[src/rtl/shift_arbiter.sv]
// ============================================================================
// Module   : shift_arbiter
// Brief    : Round-robin shared barrel shifter serving two requesters.
//            Optional statistics counters enabled by SHIFT_ARB_STATS_EN.
// Revision : 1.0 - initial release
// ============================================================================
`default_nettype none

module shift_arbiter #(
    parameter int WIDTH = 16,
    parameter int AMT_W = 4
) (
    input  logic             clk,
    input  logic             reset,
    input  logic             req0,
    input  logic [WIDTH-1:0] str0,
    input  logic [AMT_W-1:0] amt0,
    input  logic             left0,
    output logic             gnt0,
    output logic             valid0,
    input  logic             req1,
    input  logic [WIDTH-1:0] str1,
    input  logic [AMT_W-1:0] amt1,
    input  logic             left1,
    output logic             gnt1,
    output logic             valid1,
`ifdef SHIFT_ARB_STATS_EN
    output logic [15:0]      op_count,
    output logic [15:0]      conflict_count,
`endif
    output logic [WIDTH-1:0] result,
    output logic             busy
);

    localparam logic [0:0] S_IDLE = 1'b0;
    localparam logic [0:0] S_EXEC = 1'b1;

    logic [0:0]       r_state;
    logic             r_ptr;        // 1 = favour port 1 on contention
    logic             r_owner;
    logic [WIDTH-1:0] r_op_str;
    logic [AMT_W-1:0] r_op_amt;
    logic             r_op_left;
    logic             r_gnt0;
    logic             r_gnt1;
    logic             r_valid0;
    logic             r_valid1;
    logic [WIDTH-1:0] r_result;

    logic             w_any_req;
    logic             w_pick1;
    logic [WIDTH-1:0] w_shift;

    assign w_any_req = req0 | req1;
    // Port 1 wins if it is the only requester, or both request and it is favoured.
    assign w_pick1   = req1 & (~req0 | r_ptr);

    always_comb begin
        w_shift = '0;
        if (r_op_left) begin
            w_shift = r_op_str << r_op_amt;
        end else begin
            w_shift = WIDTH'($signed(r_op_str) >>> r_op_amt);
        end
    end

    always_ff @(posedge clk) begin
        if (reset) begin
            r_state   <= S_IDLE;
            r_ptr     <= 1'b0;
            r_owner   <= 1'b0;
            r_op_str  <= '0;
            r_op_amt  <= '0;
            r_op_left <= 1'b0;
            r_gnt0    <= 1'b0;
            r_gnt1    <= 1'b0;
            r_valid0  <= 1'b0;
            r_valid1  <= 1'b0;
            r_result  <= '0;
        end else begin
            case (r_state)
                S_IDLE: begin
                    r_valid0 <= 1'b0;
                    r_valid1 <= 1'b0;
                    if (w_any_req) begin
                        r_op_str  <= w_pick1 ? str1  : str0;
                        r_op_amt  <= w_pick1 ? amt1  : amt0;
                        r_op_left <= w_pick1 ? left1 : left0;
                        r_gnt0    <= ~w_pick1;
                        r_gnt1    <= w_pick1;
                        r_owner   <= w_pick1;
                        r_ptr     <= ~w_pick1;
                        r_state   <= S_EXEC;
                    end else begin
                        r_gnt0 <= 1'b0;
                        r_gnt1 <= 1'b0;
                    end
                end
                S_EXEC: begin
                    r_result <= w_shift;
                    r_valid0 <= ~r_owner;
                    r_valid1 <= r_owner;
                    r_gnt0   <= 1'b0;
                    r_gnt1   <= 1'b0;
                    r_state  <= S_IDLE;
                end
                default: begin
                    r_state <= S_IDLE;
                end
            endcase
        end
    end

    assign gnt0   = r_gnt0;
    assign gnt1   = r_gnt1;
    assign valid0 = r_valid0;
    assign valid1 = r_valid1;
    assign result = r_result;
    assign busy   = (r_state == S_EXEC);

`ifdef SHIFT_ARB_STATS_EN
    logic [15:0] r_op_count;
    logic [15:0] r_conflict_count;

    // Counted on the edge that launches the valid pulse, so the count lines up with it.
    always_ff @(posedge clk) begin
        if (reset) begin
            r_op_count       <= '0;
            r_conflict_count <= '0;
        end else begin
            if ((r_state == S_EXEC) && (r_op_count != 16'hFFFF)) begin
                r_op_count <= r_op_count + 16'd1;
            end
            if ((r_state == S_IDLE) && req0 && req1 && (r_conflict_count != 16'hFFFF)) begin
                r_conflict_count <= r_conflict_count + 16'd1;
            end
        end
    end

    assign op_count       = r_op_count;
    assign conflict_count = r_conflict_count;
`endif

endmodule

`default_nettype wire

[config.mk]
export PLATFORM = ihp-sg13g2
export DESIGN_NAME = shift_arbiter
export DESIGN_NICKNAME = d
export VERILOG_FILES = /design/src/rtl/shift_arbiter.sv
export SDC_FILE = /design/constraint.sdc
export NUM_CORES = 1
export LEC_CHECK = 0
export BUFFER_PORTS_ARGS = -buffer_cell sg13g2_buf_4
export CORE_UTILIZATION = 45
export DETAILED_ROUTE_END_ITERATION = 7
export HOLD_SLACK_MARGIN = 0.02
export MAX_ROUTING_LAYER = Metal4
export PLACE_DENSITY = 0.76
export RECOVER_POWER = 25
export SLEW_MARGIN = 40
export SYNTH_ARGS = -nofsm -noshare
export SYNTH_HDL_FRONTEND = slang
export SYNTH_SLANG_ARGS = --single-unit
[constraint.sdc]
create_clock -name clk -period 1.6 [get_ports clk]
set_clock_uncertainty 0.05 [all_clocks]
set_input_delay 0.16 -clock clk [delete_from_list [all_inputs] [get_ports clk]]
set_output_delay 0.16 -clock clk [all_outputs]
set_load 0.005 [all_outputs]
## Word level (Yosys, flattened, before mapping)

Cells that the tools add are included.

- Bits in registers: 44
- Input port bits: 46
- Output and inout bits: 21
- Logic and storage cells: 33

- Shift operators: 2
- Multiplexer cells: 12
- Bitwise gates (word level): 7
- Reductions and logical operators: 1

Operator list:

| cell | number |
|---|---|
| $mux W16 | 2 |
| $shl A16 B4 Y16 | 1 |
| $sshr A16 B4 Y16 | 1 |
| $pmux W1 S2 | 5 |
| $mux W1 | 4 |
| $mux W4 | 1 |
| $not A1 Y1 | 4 |
| $or A1 B1 Y1 | 2 |
| $reduce_and A2 Y1 | 1 |
| $and A1 B1 Y1 | 1 |

## Logic depth before layout (Yosys ltp)

Gate-level depths: netlist of the first run.

- Word-level depth: 6
- Depth in mapped cells: 9
- Depth with buffers taken out: 5

## Worst setup path after synthesis of the first run

OpenSTA, ideal clock, no wires.

- Path kind: reg-to-reg
- Start point: reg r_op_amt[0]
- End point: reg r_result[6], in the netlist result[6]
- Library setup time: 0.122 ns
- Arrival: 0.929 ns
- Required time: 1.428 ns
- Slack: 0.498 ns
- Stages on the path, launching flop included: 8
- Path buffers: 2
- Clock period less this slack: 1.102 ns
- Cell sequence: dfrbpq_1 buf_8 buf_8 nor3_2 mux2_1 a21o_1 a221oi_1 nor2_1

- Cells in the longest elaborated chain, start to end: 2
- Elaborated cells between the ends (all ways): 3
- Those cells by class: shift (2); mux (1)

RTL lines:

| item | line | text |
|---|---|---|
| start: declaration | 42 | `logic [AMT_W-1:0] r_op_amt;` |
| start signal: assignment | 87 | `r_op_amt <= w_pick1 ? amt1 : amt0;` |
| $sshr A16 B4 Y16 / $shl A16 B4 Y16 (equally long branches) | 63, 61 |  |
| $mux W16 * | 60 | `if (r_op_left) begin` |
| end signal: assignment | 100 | `r_result <= w_shift;` |
| end: declaration | 48 | `logic [WIDTH-1:0] r_result;` |

Mark *: on every way between the ends. The rest lies on a longest branch, timed or not.
A chain may end at the register's enable or synchronous reset.

## Worst setup path after layout of the first run

- Start point: reg r_op_amt[1]
- End point: reg r_result[8], in the netlist result[8]

The elaborated chain is that of the path after synthesis.

==> impl_metrics.toml, run 1 <==
[run_status]
status = "complete, no violations"

[global_routing]
overflow = 0
grt.total_usage_pct = 12.2
grt_max_degree = 9
antenna_found_initial = 0
grt_pass1_vias = 3751
grt_pass1_wl_um = 24900

[worst_setup_path]
arrival_ns = 1.44
r2r_setup_slack_ns = 0.23
start_kind = "flop"
crit_path_max_fanout = 6
reg2reg_from = "r_op_amt[1]"
worstSetupPathType = "flop to flop"
setup.worst_path.end_class = "flop"
worstRegToRegCells = 7
cp.required_ns = 1.67
reg2reg_to = "result[8]"

[synthesis]
ys_seq_elements = 44
syn-cell-area_um2 = 6840
syn_avg_cell_area_um2 = 16.6
synth.distinct_cells = 32
synthDominantAreaCellType = "dfrbpq_1"
yosysSeqAreaShare_pct = 31.5
synthCells = 411
synthTopCellsByArea = "dfrbpq_1 (32%), mux4_1 (16%), mux2_1 (9.0%), nand2_1 (5.1%), a22oi_1 (4.8%)"
yosysWarnings = 1
netlist.area_leader.share_pct = 31.5

[timing]
drv_fanout = 0
worst_pin_slew_ns = 0.379
setup_viol = 0
tns_ns = 0
fin_crit_ns = 1.37
rsz0062_at_grt = "false"
maxSlewViolCount = 0
slew-limit-headroom_pct = 84.9
hold_viol = 0
timing.final.crit_share_pct = 85.7
max_freq_ghz = 0.729

[routing]
drt-initial-drc-count = 340
via_count = 3649
metal4_length_um = 931
antenna_violating_nets_post_route = 0
wl_metal3_um = 7290
routed_wl_um = 15900
drc = 0
firstDrtPassIters = 5
routed.top_layer = "Metal4"
wl_metal2_um = 7640
wl_per_cell_um = 28.3
vias_per_cell = 6.52

[power_and_ir_drop]
p_leak_nw = 460
p_per_area_nw_per_um2 = 359
peakVddDrop_uv = 5070

[floorplanning]
taps = 0
die_h_um = 158
rows = 32
core_region_area_um2 = 14900
start_util_pct = 46.0
io_pins = 67
die_w_um = 158
die_area_um2 = 25100

[clock_network]
postCtsHoldBufs = 9
cts_made_buffers = 9
postCtsSetupBuffers = 0
insertion_delay_ns = 0.24
clockBufferDepth = 2
clk_transition_reported_paths_ns = 0.05
clkSinkCount = 44
root_buffer = "buf_4"
ctsHtreeMaxLevel = 3
tritoncts = "built"
cts_resized = 0

[cells_and_area]
nets = 604
final_cell_area_um2 = 8290
diodes = 0
fillers = 814
final_cell_mix = "buf_4 (59), buf_1 (51), nand2_1 (48)"
drive_gt1_share_pct = 15.0
area_growth_pct = 21.3
mostFrequentLayoutCell = "buf_4"

[place]
finalWeightedCongestion = 0.677
placed_area_um2 = 7950
numPortBuffers = 66
dp_hpwl_um = 12600

[worst_hold_path]
hold-path-cell-count = 3
min_to = "r_op_str[1]"
hp-class = "input pin to flop"
min_from = "str0[1]"

[flow_run]
max_cap_viol_count = 0
==> layer usage <==
layer	vias up	global-route usage [%]
Metal1	1803	-
Metal2	1680	21.8
Metal4	0	0.476
Metal5	-	-
Metal3	166	13.8
==> metrics by stage <==
stage / util [%] / total power, mW / hold slack, ns / std cells / worst slack, ns
finish: 55.8 / 2.98 / 0.0427 / 560 / 0.228
global route: 55.8 / 3.12 / 0.0207 / 560 / 0.112
CTS: 55.5 / 2.99 / 0.0209 / 557 / 0.239
detailed placement: 53.5 / 2.50 / 0.234 / 535 / 0.266
global placement: 53.5 / 2.48 / 0.231 / 535 / 0.254
floorplan: - / 2.28 / 0.196 / 454 / 0.498
==> cell type report <==
cell class	count	area (um^2)	area share, %
clock buffers	9	131	1.58
clock inverters	4	21.8	0.263
inverters	8	56.2	0.678
multi-input cells	306	3880	46.8
flip-flops and latches	44	2160	26.0
tie cells	44	319	3.85
repair buffers	145	1730	20.8
==> worst max-delay path: stages, from the launching register on <==
cell	delay, ns
dfrbpq_1	0.19
buf_2	0.13
buf_2	0.16
mux4_1	0.29
nor2_1	0.07
a221oi_1	0.08
a221oi_1	0.21
nor2_1	0.07
==> how the worst max path moves through the flow <==
stage	start	to	depth (start not counted)
after floorplan	r_op_amt[0]	result[6]	7
after global placement	r_op_amt[1]	result[2]	9
after detailed placement	r_op_amt[1]	result[10]	7
after CTS	r_op_amt[1]	result[8]	7
after global routing	r_op_str[12]	result[8]	6
final	r_op_amt[1]	result[8]	7
==> logic make-up (layout without fill, tap and decap cells) <==
logic type,after synthesis,after routing,synth area share [%]
AND/OR/NAND/NOR,139,139,16.8
AO/OA/AOI/OAI,105,105,15.3
multiplexers,62,62,24.6
buffers and inverters,60,166,11.6
flip-flops,44,44,31.5
other,1,44,0.106
==> cells in the mapped netlist, drive strengths merged <==
library cell and instances:
buf 52, nand2 48, dfrbpq 44, o21ai 35, mux2 34, a21oi 32, a22oi 30, nor2 30
mux4 28, nand2b 12, and2 11, nand3 10, nor3 10, inv 8, a221oi 5, nor2b 5
or2 5, a21o 3, nand4 3, nor4 3, and3 1, nand3b 1, tiehi 1
==> where the power goes <==
group	switching [mW]	total (mW)	internal, mW
clock network	0.260	0.475	0.214
logic	0.390	0.847	0.457
registers	0.0604	1.65	1.59
(Power assumes the default switching activity.)
==> run 2: changes to the inputs <==
==> constraint.sdc (replaced) <==
create_clock -name clk -period 1.5 [get_ports clk]
set_clock_uncertainty 0.05 [all_clocks]
set_input_delay 0.15 -clock clk [delete_from_list [all_inputs] [get_ports clk]]
set_output_delay 0.15 -clock clk [all_outputs]
set_load 0.005 [all_outputs]
==> run 2 against run 1 <==
Compared with the run above: routed wire length decreased by 4.0%; die area stayed put; first-iteration DRC count fell by 16%; critical endpoint unchanged; largest power group unchanged; highest routed layer unchanged.
==> impl_metrics.toml, run 2 (synthesis gave the netlist of run 1 again) <==
[timing]
slew-limit-headroom_pct = 86.2
setup_viol = 0
rsz0062_at_grt = "false"
fin_ws_ns = 0.0961
worst_pin_slew_ns = 0.346
drv_fanout = 0
tns_ns = 0
fin_crit_ns = 1.40
timing.final.crit_share_pct = 93.6
maxSlewViolCount = 0
hold_viol = 0
max_freq_ghz = 0.712

[clock_network]
cts_resized = 0
clkSinkCount = 44
insertion_delay_ns = 0.24
ctsHtreeMaxLevel = 3
tritoncts = "built"
clockBufferDepth = 2
postCtsSetupBuffers = 0
clk_transition_reported_paths_ns = 0.06
root_buffer = "buf_4"
cts_made_buffers = 9

[worst_setup_path]
path_buf_inv = 3
cp_slowest_cell = "a221oi_1"
arrival_ns = 1.48
path_cells = "buf_2, buf_8, buf_2, nor2b_1, a221oi_1, a221oi_1, nor2_1"
cp.required_ns = 1.57
slowest_delay_ns = 0.29
start_kind = "flop"
reg2reg_from = "r_op_amt[1]"
crit_path_max_fanout = 8
cp_top_family = "compound AO/OA/AOI/OAI gates"
setup.worst_path.end_class = "flop"
crit_path_start = "r_op_amt[1]"
worstSetupPathType = "flop to flop"

[floorplanning]
die_w_um = 158
die_area_um2 = 25100
taps = 0
die_h_um = 158
core_region_area_um2 = 14900
io_pins = 67
rows = 32
start_util_pct = 46.0

[global_routing]
grt_pass1_wl_um = 24200
antenna_found_initial = 0
grt.total_usage_pct = 11.7
grt_max_degree = 9
grt_pass1_vias = 3731
overflow = 0

[cells_and_area]
mostFrequentLayoutCell = "buf_4"
drive_gt1_share_pct = 15.3
area_growth_pct = 21.5
diodes = 0
nets = 606
final_cell_mix = "buf_4 (65), buf_1 (54), nand2_1 (48)"

[run_status]
status = "complete, no violations"

[place]
dp_hpwl_um = 12400
numPortBuffers = 66
finalWeightedCongestion = 0.668
place_ws_ns = 0.149

[routing]
via_count = 3612
firstDrtPassIters = 4
vias_per_cell = 6.43
routed_wl_um = 15200
drc = 0
drt-initial-drc-count = 286
antenna_violating_nets_post_route = 0
wl_per_cell_um = 27.1

[power_and_ir_drop]
p_per_area_nw_per_um2 = 381
peakVddDrop_uv = 7400
p_leak_nw = 458

[worst_hold_path]
hp-class = "input pin to flop"
min_from = "str0[0]"

[flow_run]
max_cap_viol_count = 0
==> run 2: cell types whose count changed in the layout (fill, tap and decap cells not counted), sizes merged <==
cell,change
dlygate4sd3,-2
buf,+6
dlygate4sd2,-2
==> run 2: path summary, 6_finish.rpt <==
path / endpoint / slack [ns] / cells after the start
worst max-delay path: result[8] / 0.1 / 7
worst min register to register: result[0] / 0.23 / 2
worst min-delay path: r_op_str[0] / 0.04 / 3
worst max register to register: result[8] / 0.1 / 7
==> run 2: timing repair <==
item	CTS	global route
hold buffers	8	2
hold endpoints to repair	8	2
setup endpoints to repair	0	0
==> run 2: layer usage <==
| layer | routed length (um) | global-route usage [%] |
|---|---|---|
| Metal2 | 7090 | 20.6 |
| Metal3 | 7060 | 13.6 |
| Metal4 | 1090 | 0.586 |
| Metal5 | 0 | - |
==> run 2: final cells by class <==
cell class / count / area, um^2
Clock buffer: 9 / 131
Clock inverter: 4 / 21.8
Fill cell: 827 / 6560
Inverter: 8 / 50.8
Multi-Input combinational cell: 306 / 3880
Sequential cell: 44 / 2160
Tie cell: 44 / 319
Timing Repair Buffer: 147 / 1750
==> run 2: power breakdown <==
part / total [mW] / switching (mW) / internal [mW]
logic: 0.892 / 0.402 / 0.490
registers: 1.77 / 0.0716 / 1.70
clock network: 0.504 / 0.275 / 0.229
total: 3.17 / 0.748 / 2.42
==> run 2: tightest hold or removal path, stage by stage <==
cell	delay, ns
buf_4	0.06
nand2_1	0.04
nand2_1	0.04
==> run 2: stage by stage <==
step                      hold slack, ns  utilization, %  area [um^2]  power, mW  instances
after global placement             0.231            53.8         8000       2.65        539
after detailed placement           0.233            53.8         8000       2.66        539
after global routing              0.0205            55.9         8310       3.32        562
after floorplan                    0.194               -         7150       2.43        454
final                             0.0401            55.9         8310       3.17        562
after CTS                         0.0209            55.7         8280       3.18        560
==> run 3: changes to the inputs <==
==> constraint.sdc (replaced) <==
create_clock -name clk -period 1.53 [get_ports clk]
set_clock_uncertainty 0.05 [all_clocks]
set_input_delay 0.153 -clock clk [delete_from_list [all_inputs] [get_ports clk]]
set_output_delay 0.153 -clock clk [all_outputs]
set_load 0.005 [all_outputs]
==> run 3 against run 2 <==
Compared with the run above: sequential share of layout area is 0.29 points higher; first-iteration DRC count up 23%; global-route usage hardly changed; utilization down 0.61 points; worst hold slack got worse by 0.0045 ns; routed wire length rose by 0.80%; largest cell class unchanged.
==> impl_metrics.toml, run 3 (synthesis gave the netlist of run 1 again) <==
[run_status]
status = "complete, no violations"

[routing]
drt-initial-drc-count = 351
firstDrtPassIters = 5
via_count = 3630
wl_per_cell_um = 27.5
drc = 0
routed_wl_um = 15400
antenna_violating_nets_post_route = 0
vias_per_cell = 6.49

[timing]
setup_viol = 0
maxSlewViolCount = 0
max_freq_ghz = 0.722
hold_ws_ns = 0.0356
drv_fanout = 0
tns_ns = 0
slew-limit-headroom_pct = 85.6
hold_viol = 0
fin_crit_ns = 1.38
timing.final.crit_share_pct = 90.5
worst_pin_slew_ns = 0.360
rsz0062_at_grt = "false"

[worst_setup_path]
cpMostUsedCell = "a21oi_1"
start_kind = "flop"
crit_path_max_fanout = 8
cp.required_ns = 1.60
path_cells = "buf_2, buf_2, mux2_1, a21oi_1, a21oi_1, a221oi_1, a21oi_1"
worstSetupPathType = "flop to flop"
path_buf_inv = 2
arrival_ns = 1.46
setup.worst_path.end_class = "flop"
slowest_delay_ns = 0.28
cp_slowest_cell = "dfrbpq_1"
cp_top_family = "compound AO/OA/AOI/OAI gates"

[power_and_ir_drop]
p_sw_share_pct = 23.8
power.total_mw = 3.09
internal_power_mw = 2.36
p_sw_mw = 0.736
p_leak_nw = 464
power_frac_comb_pct = 27.9
seqPwrFrac_pct = 56.2
peakVddDrop_uv = 5390
pwr-share-clk_pct = 15.9
p_per_area_nw_per_um2 = 377

[clock_network]
clk_transition_reported_paths_ns = 0.05
clkSinkCount = 44
insertion_delay_ns = 0.24
postCtsSetupBuffers = 0
clockBufferDepth = 2
ctsHtreeMaxLevel = 3
root_buffer = "buf_4"
tritoncts = "built"
cts_made_buffers = 9

[cells_and_area]
drive_gt1_share_pct = 15.0
multi_input_area_um2 = 3880
mostFrequentLayoutCell = "buf_4"
final_cell_mix = "buf_4 (60), buf_1 (55), nand2_1 (48)"
regArea_um2 = 2160
nets = 603
area_growth_pct = 20.2
utilization_pct = 55.3
diodes = 0
fin_cells = 559
fillers = 819

[place]
dp_hpwl_um = 12500
finalWeightedCongestion = 0.660
numPortBuffers = 66
dp.cells = 539

[floorplanning]
die_w_um = 158
core_region_area_um2 = 14900
rows = 32
taps = 0
io_pins = 67
start_util_pct = 46.0
die_area_um2 = 25100
die_h_um = 158

[global_routing]
grt.total_usage_pct = 11.7
grt_pass1_wl_um = 24100
grt_max_degree = 9
antenna_found_initial = 0
overflow = 0
grt_pass1_vias = 3730

[flow_run]
max_cap_viol_count = 0

[worst_hold_path]
hp-class = "input pin to flop"
## run 3: cell types whose count changed in the layout (fill, tap and decap cells not counted)
| cell | delta |
|---|---|
| dlygate4sd3_1 | -3 |
| buf_1 | +1 |
| inv_4 | +1 |
| buf_4 | -5 |
| dlygate4sd2_1 | +2 |
| inv_1 | -1 |
| buf_8 | -2 |
| buf_2 | +4 |
## run 3: path summary, 6_finish.rpt
path | endpoint | slack [ns] | startpoint | depth (start not counted)
worst max-delay path | result[12] | 0.15 | r_op_amt[1] | 7
worst min-delay path | r_op_amt[1] | 0.04 | amt0[1] | 3
worst max register to register | result[12] | 0.15 | r_op_amt[1] | 7
worst min register to register | result[0] | 0.23 | result[0] | 2
## run 3: final cells by class
cell class,instances,area share [%]
multi-input combinational,306,47.3
sequential,44,26.2
tie,44,3.89
clock inverter,4,0.265
inverter,8,0.684
timing repair buffer,144,20.1
clock buffer,9,1.59
## run 3: what timing repair did
item / CTS / global route
hold endpoints to repair: 5 / 2
resized for setup: 0 / 0
hold buffers: 5 / 2
setup endpoints to repair: 0 / 0
## run 3: per-stage QoR
stage               cell area [um^2]  worst slack (ns)
floorplan                       7150             0.428
global route                    8220            0.0475
global placement                7950             0.224
detailed placement              7950             0.178
finish                          8220             0.146
CTS                             8180             0.164
## run 3: layer usage
layer / track usage (%) / vias to the layer above / routed length [um]
Metal5: - / - / 0
Metal4: 0.202 / 0 / 971
Metal3: 13.6 / 160 / 7140
Metal2: 20.8 / 1667 / 7250
Metal1: - / 1803 / -
## run 3: tightest hold or removal path: cells and delay by family
kind | cells | cell delay (ns)
AND/OR/NAND/NOR | 2 | 0.08
buffers and inverters | 1 | 0.06
## run 3: power groups by stage
stage	combinational, mW	clock, mW	sequential [mW]
3_5_place_dp	0.841	0	1.76
2_1_floorplan	0.669	0	1.71
6_report	0.863	0.493	1.74
4_1_cts	0.852	0.512	1.74
3_3_place_gp	0.828	0	1.76
5_1_grt	0.927	0.554	1.75
